==> config.mk <==
export PLATFORM = ihp-sg13g2
export DESIGN_NAME = core_mem_arbiter
export DESIGN_NICKNAME = d
export VERILOG_FILES = /design/src/rtl/core_mem_arbiter.sv
export SDC_FILE = /design/constraint.sdc
export NUM_CORES = 1
export LEC_CHECK = 0
export ABC_AREA = 1
export BUFFER_PORTS_ARGS = -buffer_cell sg13g2_buf_2
export CAP_MARGIN = 20
export CORE_MARGIN = 20
export CORE_UTILIZATION = 40
export DETAILED_ROUTE_END_ITERATION = 10
export PLACE_DENSITY = 0.77
export SKIP_LAST_GASP = 1
export SLEW_MARGIN = 20
export SYNTH_ARGS = -nofsm -noshare
export SYNTH_HDL_FRONTEND = slang
export SYNTH_SLANG_ARGS = --single-unit
==> constraint.sdc <==
create_clock -name CLK -period 2.3 [get_ports CLK]
set_input_delay 0.345 -clock CLK [delete_from_list [all_inputs] [get_ports CLK]]
set_output_delay 0.345 -clock CLK [all_outputs]
set_load 0.1 [all_outputs]
==> src/rtl/core_mem_arbiter.sv <==
// Fetch/data arbiter onto one single-port memory bus, with one transaction outstanding and a watchdog abort.
// Optional MEM_ARB_RR_EN: round-robin on contention (default build: fixed D-over-I priority).
module core_mem_arbiter #(
  parameter int ADDR_W  = 32,
  parameter int DATA_W  = 32,
  parameter int TIMEOUT = 255
) (
  input  logic                CLK,
  input  logic                RESET,
  input  logic                I_REQ,
  input  logic [ADDR_W-1:0]   I_ADDR,
  output logic [DATA_W-1:0]   I_RDATA,
  output logic                I_READY,
  input  logic                D_REQ,
  input  logic                D_WE,
  input  logic [ADDR_W-1:0]   D_ADDR,
  input  logic [DATA_W-1:0]   D_WDATA,
  input  logic [DATA_W/8-1:0] D_WSTRB,
  output logic [DATA_W-1:0]   D_RDATA,
  output logic                D_READY,
  output logic                BUS_ERR,
  output logic                M_REQ,
  output logic                M_WE,
  output logic [ADDR_W-1:0]   M_ADDR,
  output logic [DATA_W-1:0]   M_WDATA,
  output logic [DATA_W/8-1:0] M_WSTRB,
  input  logic [DATA_W-1:0]   M_RDATA,
  input  logic                M_ACK
);

  localparam int CNT_W = (TIMEOUT > 255) ? $clog2(TIMEOUT + 1) : 8;
  localparam logic [CNT_W-1:0] TO_LAST = (TIMEOUT > 0) ? CNT_W'(TIMEOUT - 1) : '0;
  localparam bit TO_EN = (TIMEOUT > 0);

  typedef enum logic [1:0] {
    ST_IDLE   = 2'd0,
    ST_BUSY_I = 2'd1,
    ST_BUSY_D = 2'd2
  } state_t;

  state_t              r_state;
  state_t              w_next;
  logic                r_m_req;
  logic                r_m_we;
  logic [ADDR_W-1:0]   r_m_addr;
  logic [DATA_W-1:0]   r_m_wdata;
  logic [DATA_W/8-1:0] r_m_wstrb;
  logic [CNT_W-1:0]    r_cnt;
  logic                w_busy;
  logic                w_expire;
  logic                w_done;
  logic                w_tie_d;
  logic                w_grant_d;
  logic                w_grant_i;

`ifdef MEM_ARB_RR_EN
  // r_last_d=1 means D was served last; on a tie the other requester wins.
  logic r_last_d;
  assign w_tie_d = ~r_last_d;

  always_ff @(posedge CLK or negedge RESET) begin
    if (!RESET) begin
      r_last_d <= 1'b0;
    end else if (w_grant_d || w_grant_i) begin
      r_last_d <= w_grant_d;
    end
  end
`else
  assign w_tie_d = 1'b1;
`endif

  assign w_busy    = (r_state != ST_IDLE);
  assign w_expire  = TO_EN && w_busy && !M_ACK && (r_cnt == TO_LAST);
  assign w_done    = w_busy && (M_ACK || w_expire);
  assign w_grant_d = (r_state == ST_IDLE) && D_REQ && (!I_REQ || w_tie_d);
  assign w_grant_i = (r_state == ST_IDLE) && I_REQ && !w_grant_d;

  assign M_REQ   = r_m_req;
  assign M_WE    = r_m_we;
  assign M_ADDR  = r_m_addr;
  assign M_WDATA = r_m_wdata;
  assign M_WSTRB = r_m_wstrb;

  always_ff @(posedge CLK or negedge RESET) begin
    if (!RESET) begin
      r_state <= ST_IDLE;
    end else begin
      r_state <= w_next;
    end
  end

  always_comb begin
    w_next  = r_state;
    I_READY = 1'b0;
    D_READY = 1'b0;
    BUS_ERR = 1'b0;
    I_RDATA = '0;
    D_RDATA = '0;
    case (r_state)
      ST_IDLE: begin
        if (w_grant_d) begin
          w_next = ST_BUSY_D;
        end else if (w_grant_i) begin
          w_next = ST_BUSY_I;
        end
      end
      ST_BUSY_I: begin
        if (w_done) begin
          w_next  = ST_IDLE;
          I_READY = 1'b1;
          BUS_ERR = w_expire;
          if (M_ACK) I_RDATA = M_RDATA;
        end
      end
      ST_BUSY_D: begin
        if (w_done) begin
          w_next  = ST_IDLE;
          D_READY = 1'b1;
          BUS_ERR = w_expire;
          if (M_ACK) D_RDATA = M_RDATA;
        end
      end
      default: w_next = ST_IDLE;
    endcase
  end

  // Payload is captured only on the grant edge so requester changes mid-transaction are invisible to memory.
  always_ff @(posedge CLK or negedge RESET) begin
    if (!RESET) begin
      r_m_req   <= 1'b0;
      r_m_we    <= 1'b0;
      r_m_addr  <= '0;
      r_m_wdata <= '0;
      r_m_wstrb <= '0;
      r_cnt     <= '0;
    end else if (w_grant_d) begin
      r_m_req   <= 1'b1;
      r_m_we    <= D_WE;
      r_m_addr  <= D_ADDR;
      r_m_wdata <= D_WDATA;
      r_m_wstrb <= D_WSTRB;
      r_cnt     <= '0;
    end else if (w_grant_i) begin
      r_m_req   <= 1'b1;
      r_m_we    <= 1'b0;
      r_m_addr  <= I_ADDR;
      r_m_wdata <= '0;
      r_m_wstrb <= '0;
      r_cnt     <= '0;
    end else if (w_done) begin
      r_m_req <= 1'b0;
    end else if (w_busy) begin
      r_cnt <= r_cnt + 1'b1;
    end
  end

endmodule

==> flow_summary.ini, run 1 <==
[worst_setup_path]
cp_max_fo = 8
r2r_start = r_state[1]$_DFFE_PN0P_
cp.arrival_ps = 1530
r2r_cells = 7
worst_setup_path_start_kind = register
end_kind = output pin
critPathKind = reg2out
regToRegEndpoint = M_ADDR[9]$_DFFE_PN0P_
r2r_slack_ps = 950
crit_required_ps = 1960

[timing]
skew_ps = 3.055
tns_ps = 0
final-hold-violation-count = 0
fanout_violations = 1
rsz0062_at_grt = no
setup_ws_ps = 424.4
worstMarginPinSlew_ps = 290.7
setup_viol = 0
fin_crit_sh_pct = 81.55
hold_ws_ps = 176.4
period_needed_ps = 1876
final_max_slew_viol_count = 0
relSlewSlack_pct = 88.41
fmax_mhz = 533.2

[drt]
wl_per_cell_um = 25.56
via_per_inst = 5.188
drt_first_pass_iters = 5
totalWireLength_um = 21800
antenna_left = 0
drc = 0
drt_iter0_drc = 198
num_vias = 4425

[placed_design]
dp_hpwl_um = 18510
port-buffer-count = 274
place_area_um2 = 10130
dp_slack_ps = 722.4
place.gp.congestion = 0.6214

[clocking]
post-cts-setup-buffers = 0
cts_tree = built
htreeDepth = 4
cts-buffers-inserted = 17
cts_buffer_depth = 2
cts-root-buf = buf_4
hold_buffers = 0
clk_latency_ps = 330
cts_sinks = 80
cts_resized = 0
clkTransAtPathRegs_ps = 30

[run_status]
violations = max-fanout violations
status = finished, violations left

[grt]
grt_max_degree = 17
antenna_found_initial = 0
gr-total-overflow = 0
track_usage_pct = 8.988
grt_pass1_wl_um = 31460
grt_pass1_vias = 4523

[floorplanning]
initial_core_util_pct = 41.63
well_tap_count = 0
die_area_um2 = 31500
core_um2 = 18160
die_w_um = 177.5
rows = 35
dieHeight_um = 177.5
ios = 275

[logic_synthesis]
syn-instance-count = 534
synth.avg_cell_area_um2 = 14.16
synth_cell_type_count = 20
synth.largest_area_cell = dfrbpq_1
yosysWarnings = 1
ys_seq_elements = 80
synth-compound-area-share_pct = 14.19
muxShareOfSynthArea_pct = 0
synth_top_area_share_pct = 51.84
synth_xor_xnor_area_share_pct = 0.5760
synth-simple-area-share_pct = 19.47
ys_seq_area_share_pct = 51.84
syn_area_um2 = 7561
synthTopCellsByArea = dfrbpq_1 (52%), nand2_1 (8.9%), inv_1 (8.4%)
synth_comb_area_leader = simple AND/OR/NAND/NOR gates
synth_nets = 672

[finish]
nets = 993
drive_gt1_share_pct = 34.94
area_growth_pct = 39.19
antenna_cells = 0
final_area_um2 = 10520

[worst_hold_path]
hold_path_class = in2reg
hold_end = M_WDATA[6]$_DFFE_PN0P_
hold_start = D_WDATA[6]
worstHoldPathCells = 3

[pwr]
power_mw = 7.153
power_leakage_nw = 540.0
powerDensity_nw_per_um2 = 679.7
vdd_drop_max_v = 0.01622

[job]
maxCapViolCount = 0
==> logic make-up after synthesis <==
group	after synthesis
AOI/OAI and AO/OA	112
xor gates and xnor gates	3
buffers and inverters	157
DFF	80
and+or+nand+nor	182
==> through the flow <==
stage | util, % | instances
6_report | 57.94 | 853
4_1_cts | 57.94 | 853
3_5_place_dp | 55.78 | 836
2_1_floorplan | - | 534
5_1_grt | 57.94 | 853
3_3_place_gp | 55.78 | 836
==> state kept, by name, indices dropped and copies added (netlist names) <==
name and cells:
r_state 2, M_REQ 1, M_WDATA 32, r_cnt 8, M_ADDR 32, M_WE 1
M_WSTRB 4
==> power breakdown <==
group	internal [mW]	switching [mW]
registers	2.61	0.189
logic	0.657	2.82
clock network	0.523	0.345
==> worst max-delay path by stage <==
stage                                       from           to  slack, ps  cells after the start
after floorplan                            M_ACK  D_RDATA[10]        320                      4
after global placement                     M_ACK   D_RDATA[5]        750                      7
after detailed placement                   M_ACK   D_RDATA[5]        720                      7
after CTS                 r_state[0]$_DFFE_PN0P_  I_RDATA[16]        420                      7
after global routing      r_state[0]$_DFFE_PN0P_  I_RDATA[31]        270                      7
final                     r_state[0]$_DFFE_PN0P_  I_RDATA[12]        420                      7
==> metal layers <==
layer   track usage, %  up-vias  wire length [um]
Metal5               0        -                 0
Metal4         0.02897        0               124
Metal3           16.66       36             11640
Metal2           19.50     1984             10040
Metal1               -     2405                 -
==> cell type report <==
cell class                 count  area (um^2)
inverter                     121        673.1
fill                        1039         7639
timing repair buffer         338         2950
sequential                    80         3919
multi-input combinational    297         2589
clock buffer                  17        391.9
==> cell usage after synthesis (all sizes together) <==
cell type	number
inv	121
nand2	93
dfrbpq	80
nor3	65
o21ai	44
a21oi	36
buf	36
a22oi	32
nor2	14
nand3	7
nand4	2
xnor2	2
nor2b	1
xor2	1
==> cell usage in the layout (no fill, tap or decap) <==
cell and count:
xnor2_1 2, o21ai_1 44, a22oi_1 32, buf_4 1, xor2_1 1, buf_2 274, inv_1 117, nor3_1 65
nor2_1 11, nand4_1 2, inv_4 2, buf_8 16, a21oi_1 36, nor2_2 3, nor2b_1 1, nand2_1 93
nand3_1 7, dfrbpq_1 80, inv_2 2, buf_1 64
==> critical path: stages, from the launching register on <==
cell	delay, ps
dfrbpq_1	210
inv_1	70
nor2_1	90
inv_1	130
buf_1	170
buf_1	160
nor3_1	120
buf_2	250
Power figures use the tool's default switching activity.
==> run 2, diff against run 1 <==
- clock period: 2.3 -> 1.9 ns (I/O delays scaled with it)
==> run 2 against run 1 <==
Compared with the run above:
- the run still ends with max-fanout violations unresolved
- largest cell class unchanged
- combinational power rose by 22%
- clock power is 22% higher
- clock skew increased by 1.9 ps
- power grew 21%
- cell count increased by 0.70%
- non-clock buffer count up 6
- count of clock-buffer cells in the layout is the same
- critical path depth unchanged
- largest power group unchanged
- routed wire length up 0.60%
==> flow_summary.ini, run 2 (synthesis results as in run 1) <==
[finish]
drive_gt1_share_pct = 35.16
fin_util_pct = 58.52
mostFrequentLayoutCell = buf_2
final_area_um2 = 10630
final_cells = 859
antenna_cells = 0
nets = 999
area_growth_pct = 40.58
layout_common_cells = buf_2 (268), inv_1 (117), nand2_1 (93), dfrbpq_1 (80), buf_1 (66)

[drt]
drt_first_pass_iters = 4
dr_wl_metal3_um = 11760
num_vias = 4427
wl_per_cell_um = 25.53
totalWireLength_um = 21930
drc = 0
wl_metal2_um = 9817
dr.max_layer_used = Metal5
via_per_inst = 5.154
drt_iter0_drc = 184
antenna_left = 0
wl_metal4_um = 290

[worst_hold_path]
worstHoldPathCells = 3
hold_start = D_WDATA[17]
hold_path_class = in2reg
hold_end = M_WDATA[17]$_DFFE_PN0P_

[clocking]
clk_latency_ps = 330
htreeDepth = 4
cts_buffer_depth = 2
cts-root-buf = buf_4
cts_tree = built
cts-buffers-inserted = 17
cts_sinks = 80
post-cts-setup-buffers = 0
clkTransAtPathRegs_ps = 30

[grt]
track_usage_pct = 9.026
antenna_found_initial = 0
gr-total-overflow = 0
grt_pass1_vias = 4630
grt_pass1_wl_um = 31490
grt_max_degree = 17

[timing]
skew_ps = 4.923
hold_ws_ps = 113.9
worstMarginPinSlew_ps = 240.1
period_needed_ps = 1792
fin_crit_sh_pct = 94.33
final-hold-violation-count = 0
relSlewSlack_pct = 90.43
fmax_mhz = 558.0
setup_ws_ps = 107.8
fanout_violations = 1
setup_viol = 0
final_max_slew_viol_count = 0

[worst_setup_path]
regToRegEndpoint = M_WDATA[8]$_DFFE_PN0P_
r2r_cells = 8
r2r_start = r_state[1]$_DFFE_PN0P_
cp_max_fo = 8
cp.arrival_ps = 1510
slowest_delay_ps = 250
cp_cell_sequence = inv_1 > nor2_1 > inv_1 > buf_1 > buf_1 > nor3_1 > buf_2
worst_setup_path_start_kind = register
end_kind = output pin
crit_required_ps = 1620
slowest_stage = buf_2
r2r_slack_ps = 590
critPathKind = reg2out

[pwr]
vdd_drop_max_v = 0.01349
powerDensity_nw_per_um2 = 817.1
power_leakage_nw = 533.7

[placed_design]
dp_hpwl_um = 18620
dp_slack_ps = 463.5
port-buffer-count = 274
placedCellCount = 842
place_area_um2 = 10190
place.gp.congestion = 0.6313

[floorplanning]
well_tap_count = 0
die_w_um = 177.5
initial_core_util_pct = 41.63
rows = 35
die_area_um2 = 31500
ios = 275
core_um2 = 18160
dieHeight_um = 177.5

[job]
maxCapViolCount = 0

[run_status]
violations = max-fanout violations
status = finished, violations left
run 2: cell count changes in the layout (fill, tap and decap cells not counted):
cell   before  now
buf_4       1   11
buf_2     274  268
buf_1      64   66
run 2: metal layers:
layer   track usage, %  up-vias
Metal1               -     2412
Metal2           18.76     1947
Metal3           17.29       66
Metal4         0.01448        2
Metal5         0.09013        -
run 2: critical path: cells and delay by family, from the launching register on:
family | cells | cell delay [ps]
flip-flops | 1 | 220
AND/OR/NAND/NOR | 2 | 200
buffers and inverters | 5 | 750
run 2: stage by stage:
| step | power (mW) | TNS (ps) |
|---|---|---|
| after CTS | 8.713 | 0 |
| final | 8.685 | 0 |
| after global placement | 7.609 | 0 |
| after global routing | 9.022 | -17.78 |
| after detailed placement | 7.646 | 0 |
| after floorplan | 6.692 | 0 |
run 2: final cells by class:
type | instances | area [um^2]
Multi-Input combinational cell | 297 | 2589
Timing Repair Buffer | 344 | 3055
Fill cell | 1033 | 7533
Sequential cell | 80 | 3919
Clock buffer | 17 | 391.9
Inverter | 121 | 673.1
run 2: how the worst max path moves through the flow:
stage	start	endpoint	slack (ps)
2_1_floorplan	M_ACK	D_RDATA[10]	40
3_3_place_gp	r_state[1]$_DFFE_PN0P_	D_RDATA[18]	500
3_5_place_dp	M_ACK	D_RDATA[26]	460
4_1_cts	r_state[0]$_DFFE_PN0P_	I_RDATA[13]	130
5_1_grt	r_state[0]$_DFFE_PN0P_	I_RDATA[31]	-10
6_report	r_state[0]$_DFFE_PN0P_	I_RDATA[31]	110
run 2: power breakdown:
| group | internal (mW) | switching [mW] | total (mW) |
|---|---|---|---|
| clock network | 0.634 | 0.430 | 1.06 |
| logic | 0.809 | 3.42 | 4.23 |
| registers | 3.16 | 0.226 | 3.39 |
run 2: timing repair:
action	in CTS	in global routing
endpoints found under the hold margin	0	0
endpoints found under the setup margin	0	9
hold buffers	0	0
resized for setup	0	9
==> run 3, diff against run 2 <==
==> constraint.sdc (replaced) <==
create_clock -name CLK -period 1.9 [get_ports CLK]
set_input_delay 0.38 -clock CLK [delete_from_list [all_inputs] [get_ports CLK]]
set_output_delay 0.38 -clock CLK [all_outputs]
set_load 0.1 [all_outputs]
==> run 3 against run 2 <==
Compared with the run above:
- the flow still finishes with violations (max-fanout violations)
- fmax shrank 2.1%
- power rose by 0.48%
- clock skew decreased by 0.60 ps
- critical path type unchanged
- register-to-register slack better by 20 ps
- count of clock-buffer cells in the layout unchanged
- sequential power hardly changed
- via count grew 0.27%
- critical path depth stayed put
- first-iteration DRC count decreased by 14%
- design area increased by 1.8%
- die area did not move
==> flow_summary.ini, run 3 (synthesis results as in run 1) <==
[timing]
final-hold-violation-count = 0
fanout_violations = 1
hold_ws_ps = 214.7
fin_crit_sh_pct = 96.34
final_max_slew_viol_count = 0
relSlewSlack_pct = 90.77
fmax_mhz = 546.3
setup_ws_ps = 69.51
period_needed_ps = 1830
rsz0062_at_grt = yes
tns_ps = 0
setup_viol = 0
skew_ps = 4.326
worstMarginPinSlew_ps = 231.4

[drt]
wl_per_cell_um = 26.18
num_vias = 4439
drt_first_pass_iters = 4
antenna_left = 0
totalWireLength_um = 22520
drt_iter0_drc = 158
drc = 0
via_per_inst = 5.162

[clocking]
hold_buffers = 0
cts-root-buf = buf_4
htreeDepth = 4
cts_resized = 0
post-cts-setup-buffers = 0
clkTransAtPathRegs_ps = 30
cts_sinks = 80
cts_buffer_depth = 2
cts_tree = built
clk_latency_ps = 330
cts-buffers-inserted = 17

[finish]
area_growth_pct = 43.15
fill_cells = 1006
multi_input_area_um2 = 2633
drive_gt1_share_pct = 36.40
nets = 1000
antenna_cells = 0
regArea_um2 = 3919
layout_common_cells = buf_2 (264), inv_1 (116), nand2_1 (93), dfrbpq_1 (80), buf_1 (63)
final_area_um2 = 10820
mostFrequentLayoutCell = buf_2

[worst_setup_path]
cp.arrival_ps = 1450
crit_required_ps = 1520
worst_setup_path_start_kind = register
regToRegEndpoint = M_WDATA[29]$_DFFE_PN0P_
r2r_start = r_state[1]$_DFFE_PN0P_
r2r_slack_ps = 610
cp_max_fo = 8
r2r_cells = 7
critPathKind = reg2out
end_kind = output pin

[floorplanning]
well_tap_count = 0
die_w_um = 177.5
dieHeight_um = 177.5
ios = 275
die_area_um2 = 31500
initial_core_util_pct = 41.63
core_um2 = 18160
rows = 35

[worst_hold_path]
hold_start = D_WDATA[3]
worstHoldPathCells = 3
hold_end = M_WDATA[3]$_DFFE_PN0P_
hold_path_class = in2reg

[grt]
grt_pass1_wl_um = 31910
use_metal2_pct = 18.86
busiest_layer = Metal2
grt_max_degree = 17
track_usage_pct = 9.112
grt_pass1_vias = 4743
metal3_usage_pct = 17.48
antenna_found_initial = 0
gr-total-overflow = 0
use_metal4_pct = 0.05794

[pwr]
power_leakage_nw = 529.8
powerDensity_nw_per_um2 = 806.3
vdd_drop_max_v = 0.01048
power_mw = 8.726

[placed_design]
dp_slack_ps = 308.3
place_area_um2 = 10200
dp_hpwl_um = 18790
place.gp.congestion = 0.6182
port-buffer-count = 274

[run_status]
violations = max-fanout violations
status = finished, violations left

[job]
maxCapViolCount = 0
-- run 3: changes by cell type in the layout (fill, tap and decap cells not counted), sizes merged --
cell,change
buf,+1
-- run 3: cell type report --
| type | count | share of cell area, % |
|---|---|---|
| inverters | 121 | 6.236 |
| clock buffers | 17 | 3.621 |
| repair buffers | 345 | 29.61 |
| multi-input cells | 297 | 24.33 |
| flip-flops and latches | 80 | 36.21 |
-- run 3: per-stage QoR --
step | utilization [%] | std cells
finish | 59.59 | 860
global route | 59.59 | 860
CTS | 58.34 | 860
detailed placement | 56.18 | 843
global placement | 56.18 | 843
floorplan | - | 534
-- run 3: critical path, stage by stage, from the launching register on --
cell and delay (ps):
dfrbpq_1 220, inv_1 70, nor2_1 100, inv_2 100, buf_1 130, buf_2 150, nor3_1 120, buf_2 250
-- run 3: power breakdown --
group | switching, mW | internal (mW) | total (mW)
Sequential | 0.234 | 3.16 | 3.40
Clock | 0.417 | 0.633 | 1.05
Combinational | 3.44 | 0.839 | 4.28
Total | 4.09 | 4.64 | 8.73
-- run 3: how the worst max path moves through the flow --
| stage | from | endpoint | slack, ps | cells past startpoint |
|---|---|---|---|---|
| 6_report | r_state[1]$_DFFE_PN0P_ | D_RDATA[20] | 70 | 7 |
| 5_1_grt | r_state[1]$_DFFE_PN0P_ | D_RDATA[20] | -40 | 7 |
| 4_1_cts | r_state[1]$_DFFE_PN0P_ | D_RDATA[21] | 30 | 7 |
| 3_5_place_dp | M_ACK | D_RDATA[29] | 310 | 6 |
| 3_3_place_gp | M_ACK | I_RDATA[29] | 340 | 6 |
| 2_1_floorplan | M_ACK | D_RDATA[10] | -150 | 4 |
-- run 3: routing by layer --
metal / vias to the layer above / share of wire, % / routed length, um
Metal5: - / 0.25 / 57
Metal4: 2 / 1.7 / 373
Metal3: 69 / 53 / 11940
Metal2: 1956 / 45 / 10150
Metal1: 2412 / - / -
